--- config.mk ---
export PLATFORM = asap7
export DESIGN_NAME = mem_slave_regfile_flat
export DESIGN_NICKNAME = d
export VERILOG_FILES = /design/src/rtl/mem_slave_regfile_if.sv /design/src/rtl/mem_slave_regfile.sv /design/src/flat_wrapper.sv
export SDC_FILE = /design/constraint.sdc
export NUM_CORES = 1
export LEC_CHECK = 0
export BUFFER_PORTS_ARGS = -buffer_cell BUFx2_ASAP7_75t_R
export CAP_MARGIN = 20
export CORE_MARGIN = 0.5
export CORE_UTILIZATION = 27
export CORNER = BC
export DETAILED_ROUTE_END_ITERATION = 8
export GPL_TIMING_DRIVEN = 0
export SYNTH_ARGS = -nofsm -noshare
export SYNTH_HDL_FRONTEND = slang
export SYNTH_SLANG_ARGS = --single-unit
--- constraint.sdc ---
# times in ps, capacitances in fF
create_clock -name clock -period 380 [get_ports clock]
set_input_delay 57 -clock clock [delete_from_list [all_inputs] [get_ports clock]]
set_output_delay 57 -clock clock [all_outputs]
set_load 1 [all_outputs]
--- src/rtl/mem_slave_regfile_if.sv ---
// Request/acknowledge bus between a configuration master and the register-file slave.
// The master holds its request fields stable until it sees mem_ack.
interface mem_slave_regfile_if #(
    parameter int DATA_WIDTH = 8,
    parameter int ADDR_WIDTH = 8
);
    logic                  mem_sel_en;
    logic                  mem_wr_rd_s;
    logic [ADDR_WIDTH-1:0] mem_addr;
    logic [DATA_WIDTH-1:0] mem_wr_data;
    logic [DATA_WIDTH-1:0] mem_rd_data;
    logic                  mem_ack;
    logic                  mem_err;

    modport master (
        output mem_sel_en, mem_wr_rd_s, mem_addr, mem_wr_data,
        input  mem_rd_data, mem_ack, mem_err
    );

    modport slave (
        input  mem_sel_en, mem_wr_rd_s, mem_addr, mem_wr_data,
        output mem_rd_data, mem_ack, mem_err
    );
endinterface

--- src/rtl/mem_slave_regfile.sv ---
// Parametrised register-file slave on the mem_* bus with programmable ack latency,
// read-only ID register at index 0, error response and a flat configuration output.
module mem_slave_regfile #(
    parameter int                    DATA_WIDTH  = 8,
    parameter int                    ADDR_WIDTH  = 8,
    parameter int                    DEPTH       = 16,
    parameter int                    ACK_LATENCY = 1,
    parameter logic [DATA_WIDTH-1:0] ID_VALUE    = DATA_WIDTH'(8'hA5)
) (
    input  logic                        clock,
    input  logic                        reset,
    mem_slave_regfile_if.slave          bus,
    output logic [DEPTH*DATA_WIDTH-1:0] cfg_regs
);
    typedef enum logic [1:0] {ST_IDLE, ST_BUSY, ST_ACK, ST_HOLD} state_t;

    // DEPTH may equal 2**ADDR_WIDTH, so the range compare needs one extra bit.
    localparam logic [ADDR_WIDTH:0] DEPTH_LIMIT = (ADDR_WIDTH+1)'(DEPTH);
    localparam logic [3:0]          CNT_LOAD    = 4'(ACK_LATENCY - 1);

    state_t                  state_reg, state_next;
    logic [3:0]              cnt_reg, cnt_next;

    logic                    wr_reg;
    logic [ADDR_WIDTH-1:0]   addr_reg;
    logic [DATA_WIDTH-1:0]   wdata_reg;

    logic                    cur_wr;
    logic [ADDR_WIDTH-1:0]   cur_addr;
    logic [DATA_WIDTH-1:0]   cur_wdata;

    logic                    enter_ack;
    logic                    addr_in_range;
    logic                    illegal;
    logic [DATA_WIDTH-1:0]   rd_sel;

    logic                    ack_reg, ack_next;
    logic                    err_reg, err_next;
    logic [DATA_WIDTH-1:0]   rd_data_reg, rd_data_next;

    logic [DATA_WIDTH-1:0]   regs_reg [1:DEPTH-1];

    // With ACK_LATENCY=1 the transaction completes on the capture edge, so the
    // live bus fields are used in IDLE and the captured copies afterwards.
    always_comb begin
        if (state_reg == ST_IDLE) begin
            cur_wr    = bus.mem_wr_rd_s;
            cur_addr  = bus.mem_addr;
            cur_wdata = bus.mem_wr_data;
        end else begin
            cur_wr    = wr_reg;
            cur_addr  = addr_reg;
            cur_wdata = wdata_reg;
        end
    end

    assign addr_in_range = ({1'b0, cur_addr} < DEPTH_LIMIT);
    assign illegal       = !addr_in_range || (cur_wr && (cur_addr == '0));

    always_comb begin
        rd_sel = ID_VALUE;
        for (int i = 1; i < DEPTH; i++) begin
            if (cur_addr == ADDR_WIDTH'(i)) begin
                rd_sel = regs_reg[i];
            end
        end
    end

    always_ff @(posedge clock) begin
        if (reset) begin
            state_reg <= ST_IDLE;
            cnt_reg   <= '0;
        end else begin
            state_reg <= state_next;
            cnt_reg   <= cnt_next;
        end
    end

    always_comb begin
        state_next = state_reg;
        cnt_next   = cnt_reg;
        case (state_reg)
            ST_IDLE: begin
                if (bus.mem_sel_en) begin
                    cnt_next   = CNT_LOAD;
                    state_next = (ACK_LATENCY == 1) ? ST_ACK : ST_BUSY;
                end
            end
            ST_BUSY: begin
                cnt_next = cnt_reg - 4'd1;
                if (cnt_reg == 4'd1) begin
                    state_next = ST_ACK;
                end
            end
            ST_ACK: begin
                state_next = ST_HOLD;
            end
            ST_HOLD: begin
                if (!bus.mem_sel_en) begin
                    state_next = ST_IDLE;
                end
            end
            default: begin
                state_next = ST_IDLE;
            end
        endcase
    end

    // Outputs are precomputed from the next state and registered, so the ack
    // cycle coincides with the ACK state and no input reaches an output directly.
    always_comb begin
        enter_ack    = (state_next == ST_ACK);
        ack_next     = enter_ack;
        err_next     = enter_ack && illegal;
        rd_data_next = '0;
        if (enter_ack && !cur_wr && !illegal) begin
            rd_data_next = rd_sel;
        end
    end

    always_ff @(posedge clock) begin
        if (reset) begin
            ack_reg     <= 1'b0;
            err_reg     <= 1'b0;
            rd_data_reg <= '0;
        end else begin
            ack_reg     <= ack_next;
            err_reg     <= err_next;
            rd_data_reg <= rd_data_next;
        end
    end

    always_ff @(posedge clock) begin
        if (reset) begin
            wr_reg    <= 1'b0;
            addr_reg  <= '0;
            wdata_reg <= '0;
        end else if (state_reg == ST_IDLE && bus.mem_sel_en) begin
            wr_reg    <= bus.mem_wr_rd_s;
            addr_reg  <= bus.mem_addr;
            wdata_reg <= bus.mem_wr_data;
        end
    end

    assign cfg_regs[0 +: DATA_WIDTH] = ID_VALUE;

    // Register 0 is the constant ID; only indices 1..DEPTH-1 are storage.
    generate
        for (genvar gi = 1; gi < DEPTH; gi++) begin : g_reg
            always_ff @(posedge clock) begin
                if (reset) begin
                    regs_reg[gi] <= '0;
                end else if (enter_ack && cur_wr && (cur_addr == ADDR_WIDTH'(gi))) begin
                    regs_reg[gi] <= cur_wdata;
                end
            end
            assign cfg_regs[gi*DATA_WIDTH +: DATA_WIDTH] = regs_reg[gi];
        end
    endgenerate

    assign bus.mem_ack     = ack_reg;
    assign bus.mem_err     = err_reg;
    assign bus.mem_rd_data = rd_data_reg;
endmodule

--- src/flat_wrapper.sv ---
// flat-port wrapper written by rule: the top's interface ports become plain ports
module mem_slave_regfile_flat 
#(
    parameter int                    DATA_WIDTH  = 8,
    parameter int                    ADDR_WIDTH  = 8,
    parameter int                    DEPTH       = 16,
    parameter int                    ACK_LATENCY = 1,
    parameter logic [DATA_WIDTH-1:0] ID_VALUE    = DATA_WIDTH'(8'hA5)
)
  (clock, reset, cfg_regs, bus_mem_sel_en, bus_mem_wr_rd_s, bus_mem_addr, bus_mem_wr_data, bus_mem_rd_data, bus_mem_ack, bus_mem_err);
  mem_slave_regfile_if #(.DATA_WIDTH(DATA_WIDTH), .ADDR_WIDTH(ADDR_WIDTH)) bus_i ();
  input  logic clock;
  input  logic reset;
  output logic [DEPTH*DATA_WIDTH-1:0] cfg_regs;
  input wire logic [$bits(bus_i.mem_sel_en)-1:0] bus_mem_sel_en;
  input wire logic [$bits(bus_i.mem_wr_rd_s)-1:0] bus_mem_wr_rd_s;
  input wire logic [$bits(bus_i.mem_addr)-1:0] bus_mem_addr;
  input wire logic [$bits(bus_i.mem_wr_data)-1:0] bus_mem_wr_data;
  output wire logic [$bits(bus_i.mem_rd_data)-1:0] bus_mem_rd_data;
  output wire logic [$bits(bus_i.mem_ack)-1:0] bus_mem_ack;
  output wire logic [$bits(bus_i.mem_err)-1:0] bus_mem_err;
  assign bus_i.mem_sel_en = bus_mem_sel_en;
  assign bus_i.mem_wr_rd_s = bus_mem_wr_rd_s;
  assign bus_i.mem_addr = bus_mem_addr;
  assign bus_i.mem_wr_data = bus_mem_wr_data;
  assign bus_mem_rd_data = bus_i.mem_rd_data;
  assign bus_mem_ack = bus_i.mem_ack;
  assign bus_mem_err = bus_i.mem_err;
  mem_slave_regfile #(.DATA_WIDTH(DATA_WIDTH), .ADDR_WIDTH(ADDR_WIDTH), .DEPTH(DEPTH), .ACK_LATENCY(ACK_LATENCY), .ID_VALUE(ID_VALUE)) u_core (.clock(clock), .reset(reset), .bus(bus_i), .cfg_regs(cfg_regs));
endmodule
==> results of run 1 <==
## power groups by stage
stage	registers (mW)	logic [mW]	clock network, mW
after floorplan	0.670	0.260	0
after global routing	0.652	0.349	0.739
after detailed placement	0.672	0.333	0
after global placement	0.671	0.332	0
final	0.651	0.337	0.717
after CTS	0.652	0.333	0.720
## worst paths after layout
check | slack (ps) | cells past startpoint | end | start
worst min register to register | 43 | 2 | u_core.regs_reg[0][28] | u_core.regs_reg[0][28]
worst min-delay path | 13 | 2 | u_core.addr_reg[6] | bus_mem_addr[6]
worst max-delay path | 85 | 10 | u_core.bus.mem_rd_data[5] | u_core.state_reg[0]
worst max register to register | 85 | 10 | u_core.bus.mem_rd_data[5] | u_core.state_reg[0]
## Yosys cell counts, types with 2 or more instances
cell type / number
NOR3x1: 8
INVx1: 144
AOI21x1: 19
OR4x1: 5
OR2x2: 2
BUFx2: 64
AO21x1: 79
OA211x2: 31
NOR2x1: 27
AOI221x1: 4
AND3x1: 33
AND2x2: 14
AND4x1: 3
DFFHQNx1: 153
AOI22x1: 4
BUFx6f: 4
OA222x2: 7
AOI211x1: 3
AO221x1: 14
OA21x2: 86
AO32x1: 70
NAND2x1: 37
AO222x2: 7
OAI21x1: 22
OR3x1: 26
BUFx3: 3
AND2x4: 2
## worst max-delay path: cells and delay by family, from the launching register on
family	cells	cell delay [ps]
buffers and inverters	2	46
and+or+nand+nor	3	61
AOI/OAI and AO/OA	5	117
DFF	1	51
## stage by stage
step / std cells / setup WS [ps] / hold WS (ps)
detailed placement: 1188 / 85.36 / 42.63
global placement: 1188 / 85.20 / 42.67
finish: 1220 / 85.04 / 13.20
CTS: 1220 / 89.71 / 11.96
global route: 1220 / 77.80 / 9.951
floorplan: 889 / 116.8 / 41.77
## metal layers
layer  part of all wire  global-route usage  vias up
M1                    -                   -     3485
M2                 0.39              0.2229     5226
M3                 0.47              0.1814      805
M4                 0.11             0.03379      132
M5                0.030             0.02237        0
M6                    0                   0        0
M7                    0                   0        -
## cell type report
| type | count | area, sq um | share of cell area |
|---|---|---|---|
| sequential | 153 | 44.61 | 0.3343 |
| timing repair buffer | 149 | 10.86 | 0.08139 |
| clock buffer | 23 | 5.468 | 0.04097 |
| buffer | 72 | 5.774 | 0.04326 |
| tap | 150 | 4.374 | 0.03278 |
| clock inverter | 9 | 1.210 | 0.009068 |
| inverter | 144 | 6.299 | 0.04720 |
| tie | 8 | 0.3499 | 0.002622 |
| multi-input combinational | 512 | 54.50 | 0.4084 |
## cells by family after synthesis
| logic type | Yosys count | share of synthesized area |
|---|---|---|
| compound gates | 350 | 0.3532 |
| buf+inv | 216 | 0.1085 |
| simple gates | 162 | 0.1365 |
| flops | 153 | 0.4009 |
| other cells | 2 | 0.0007862 |
==> results.yml, run 1 <==
power:
  peakVddDrop_mv: 3.714
  power_density_nw_per_um2: 12780
  clockPowerShare: 0.421
  switching_share: 0.3055
  p_int_mw: 1.184
  power_mw: 1.706
  pwr-share-comb: 0.198
  sequentialPowerShare: 0.382
  leakage_nw: 91.13
  p_sw_uw: 521.0
detailed_routing:
  drc: 0
  firstDrtPassIters: 6
  route.m4.wl_um: 410
  antenna_left: 0
  num_vias: 9648
  wl_mm: 3.606
  wl_per_cell_um: 2.956
  dr_wl_m3_mm: 1.678
  drt_iter0_drc: 183
  wl_m2_mm: 1.408
  via_per_inst: 7.908
worst_setup_path:
  arrival_ps: 345
  crit_path_start_kind: "flop"
  end_kind: "flop"
  crit_path_cell_trace: "NAND2x2 > BUFx6f > NOR2x1 > AO32x2 > BUFx3 > AO32x1 > AO21x1 > AO221x1 > OR4x1 > AOI211x1"
  crit_path_top_delay_cell: "DFFHQNx1"
  crit_required_ps: 430
  slowest_delay_ps: 51
  critPathKind: "reg2reg"
  critical_path.max_fanout: 10
floorplanning:
  fp.dieH_um: 21.30
  start_util: 0.2714
  rows: 75
  dieArea_sq_um: 453.7
  ios: 158
  coreArea_sq_um: 410.1
  dieWidth_um: 21.30
timing:
  fin_setup_tns_ps: 0
  tightest_slew_ps: 98.16
  post-route-min-period_ps: 295.0
  period_share: 0.7762
  hold_violations: 0
  relSlewSlack: 0.6932
  finalSetupViolCount: 0
  rsz0062_at_grt: "false"
  fin_worst_skew_ps: 4.992
  fmax_mhz: 3390
  drv_slew: 0
finish:
  largest_reg_flops: 120
  antenna_cells: 0
  layout-drive-gt1-share: 0.3822
  final_common_cell: "BUFx2"
  fin_area_sq_um: 133.5
  final_core_util: 0.3254
  final_net_count: 1077
  fillers: 1995
  area_growth_pct: 19.93
  layout_common_cells: "BUFx2, DFFHQNx1, INVx1, OA21x2, AO21x1"
place:
  dp_hpwl_mm: 2.811
  globalplace.congestion: 0.6026
  io_buffer_count: 149
  placed_area_sq_um: 126.8
yosys:
  synth_cells: 883
  synth-async-reset-ratio: 0
  syn_area_sq_um: 111.3
  avgSynthCellArea_sq_um: 0.1260
  yosys-top-cells-area: "DFFHQNx1, OA21x2, AO32x1"
  yosysSeqAreaShare: 0.4009
  synth_cell_types: 39
  ys_seq_elements: 153
  yosys_warnings: 2
  ys.flop_type: "DFFHQNx1"
  synth_top_area_cell: "DFFHQNx1"
  yosys.area.top_type_share: 0.4009
clock_network:
  postCtsSetupBuffers: 0
  cts_buffers: 17
  cts_tree: "done"
  clockBufferDepth: 2
  cts_root_buffer: "BUFx4"
  cts_resized: 0
  clock-sinks: 153
  clk_latency_ps: 66
  ctsHtreeMaxLevel: 4
  hold_buffers: 0
  clkTransAtPathRegs_ps: 15
flow_run:
  drv_cap: 0
grt:
  grt_max_degree: 17
  overflow: 0
  grt_pass1_wl_mm: 5.117
  grt.total_usage: 0.09410
  grt_pass1_vias: 8183
worst_hold_path:
  hold_path_class: "in2reg"
outcome:
  status: "complete, no violations"
Power figures use the tool's default switching activity.
==> run 2, diff against run 1 <==
--- a/config.mk
+++ b/config.mk
@@ -5,6 +5,7 @@
 export SDC_FILE = /design/constraint.sdc
 export NUM_CORES = 1
 export LEC_CHECK = 0
+export ABC_AREA = 1
 export BUFFER_PORTS_ARGS = -buffer_cell BUFx2_ASAP7_75t_R
 export CAP_MARGIN = 20
 export CORE_MARGIN = 0.5
==> constraint.sdc (replaced) <==
# times in ps, capacitances in fF
create_clock -name clock -period 250 [get_ports clock]
set_input_delay 37.5 -clock clock [delete_from_list [all_inputs] [get_ports clock]]
set_output_delay 37.5 -clock clock [all_outputs]
set_load 1 [all_outputs]
==> results.yml, run 2 <==
power:
  leakage_nw: 91.63
  power_density_nw_per_um2: 19650
  power_mw: 2.652
  peakVddDrop_mv: 7.715
finish:
  final_common_cell: "BUFx2"
  final_net_count: 1066
  area_growth_pct: 29.41
  fillers: 1830
  largest_reg_flops: 120
  antenna_cells: 0
  fin_area_sq_um: 135.0
  final_core_util: 0.3542
  layout-drive-gt1-share: 0.3834
  layout_common_cells: "BUFx2, DFFHQNx1, INVx1, AO32x1, NAND2x1"
yosys:
  yosys_warnings: 2
  yosys.area.top_type_share: 0.4278
  synth_top_area_cell: "DFFHQNx1"
  synthTopCellsByCount: "INVx1, DFFHQNx1, AO32x1"
  ys.flop_type: "DFFHQNx1"
  synth_cells: 807
  synth-async-reset-ratio: 0
  yosys-top-cells-area: "DFFHQNx1, AO32x1, INVx1"
  ys_seq_elements: 153
  post-synth-top-count-cell: "INVx1"
  yosysSeqAreaShare: 0.4278
  synth_cell_types: 35
  avgSynthCellArea_sq_um: 0.1292
  syn_area_sq_um: 104.3
worst_setup_path:
  crit_path_top_delay_cell: "DFFHQNx2"
  slowest_delay_ps: 50
  cp.depth: 13
  crit_path_cell_trace: "BUFx6f > AOI21x1 > INVx2 > NAND2x2 > NAND2x2 > NOR3x1 > BUFx3 > NAND2x1 > NAND3x1 > OAI21x1 > NAND3x1 > AOI21x1 > AOI21x1"
  reg2reg_from: "u_core.state_reg[0]"
  crit_path_start_kind: "flop"
  critPathKind: "reg2reg"
  arrival_ps: 324
  critPathBufInv: 3
  end_kind: "flop"
  crit_required_ps: 303
  worst_path_most_repeated_cell: "AOI21x1"
  critical_path.max_fanout: 6
  critPathTopFamily: "simple AND/OR/NAND/NOR gates"
  ff2ff_path_depth: 13
  r2r_end: "u_core.bus.mem_rd_data[4]"
  reg2reg_slack_ps: -22
detailed_routing:
  antenna_left: 0
  drt_iter0_drc: 226
  num_vias: 8705
  firstDrtPassIters: 4
  drc: 0
  wl_per_cell_um: 2.557
  via_per_inst: 7.236
  wl_mm: 3.076
clock_network:
  clk_latency_ps: 65
  clkTransAtPathRegs_ps: 13
  cts_root_buffer: "BUFx4"
  cts_tree: "done"
  clockBufferDepth: 2
  ctsHtreeMaxLevel: 4
  cts_buffers: 17
  clock-sinks: 153
place:
  io_buffer_count: 149
  dp_hpwl_mm: 2.293
  dp_slack_ps: -45.62
  globalplace.congestion: 0.5646
  placed_area_sq_um: 119.7
floorplanning:
  dieArea_sq_um: 426.5
  coreArea_sq_um: 381.1
  dieWidth_um: 20.65
  start_util: 0.2737
  fp.dieH_um: 20.65
  ios: 158
  rows: 72
grt:
  grt.total_usage: 0.08513
  use_m3: 0.1693
  grt_pass1_wl_mm: 4.403
  top_usage_layer: "M2"
  m2_usage: 0.2002
  overflow: 0
  grt_use_m4: 0.02461
  grt_pass1_vias: 7542
  grt_max_degree: 17
timing:
  finalSetupViolCount: 19
  rsz0062_at_grt: "true"
  hold_ws_ps: 3.089
  period_share: 1.088
  setup_slack_ps: -21.90
  fmax_mhz: 3678
  tightest_slew_ps: 55.59
  relSlewSlack: 0.8263
  fin_worst_skew_ps: 4.481
  post-route-min-period_ps: 271.9
  drv_slew: 0
  hold_violations: 0
worst_hold_path:
  holdPathStages: 3
  hold_end: "u_core.addr_reg[7]"
  min_from: "bus_mem_addr[7]"
  hold_path_class: "in2reg"
flow_run:
  drv_cap: 0
outcome:
  violations: "negative setup slack"
  status: "finished with violations"
## run 2: final cells by class
cell class                 count  area, sq um  share of cell area
clock buffer                  23        5.424             0.04019
tap                          144        4.199             0.03111
multi-input combinational    430        48.86              0.3620
tie                            8       0.3499            0.002593
clock inverter                 9        1.648             0.01221
timing repair buffer         212        16.72              0.1239
buffer                        59        5.497             0.04073
sequential                   153        44.63              0.3307
inverter                     165        7.640             0.05661
## run 2: stage by stage
step / TNS (ps) / std cells
floorplan: -15.23 / 813
global placement: -2143 / 1106
detailed placement: -2400 / 1106
CTS: -183.7 / 1181
global route: -522.9 / 1203
finish: -178.9 / 1203
## run 2: logic make-up (layout without fill, tap and decap cells)
logic type | after synthesis | count (layout) | share of synthesized area
compound gates | 260 | 260 | 0.2817
buf+inv | 224 | 468 | 0.1170
simple gates | 168 | 170 | 0.1727
flops | 153 | 153 | 0.4278
other cells | 2 | 8 | 0.0008388
## run 2: repair_timing
item,4_1_cts,5_1_grt
setup buffers,21,21
resized for setup,22,43
endpoints found under the setup margin,87,129
hold buffers,20,0
pin swaps,16,23
hold endpoints to repair,17,0
gates cloned,2,1
## run 2: per-layer routing
layer | wire length [um] | part of all wire
M2 | 1216 | 0.40
M3 | 1490 | 0.48
M4 | 286 | 0.093
M5 | 83 | 0.027
M6 | 0 | 0
M7 | 0 | 0
## run 2: worst max path at each step
stage	slack (ps)	start	to
after floorplan	-4	u_core.state_reg[1]	u_core.bus.mem_rd_data[4]
after global placement	-43	bus_mem_addr[5]	u_core.bus.mem_rd_data[4]
after detailed placement	-46	bus_mem_addr[5]	u_core.bus.mem_rd_data[4]
after CTS	-23	u_core.state_reg[0]	u_core.bus.mem_rd_data[5]
after global routing	-31	u_core.state_reg[0]	u_core.bus.mem_rd_data[5]
final	-22	u_core.state_reg[0]	u_core.bus.mem_rd_data[4]
## run 2: report_power, final
group | internal (mW) | switching, mW | total (mW)
logic | 0.225 | 0.360 | 0.585
registers | 0.962 | 0.0186 | 0.980
clock network | 0.653 | 0.433 | 1.09
## run 2: worst reg2reg max path, stage by stage, from the launching register on
cell	delay [ps]
DFFHQNx2	50
BUFx6f	20
AOI21x1	14
INVx2	9
NAND2x2	19
NAND2x2	26
NOR3x1	30
BUFx3	22
NAND2x1	10
NAND3x1	15
OAI21x1	12
NAND3x1	14
AOI21x1	12
AOI21x1	10
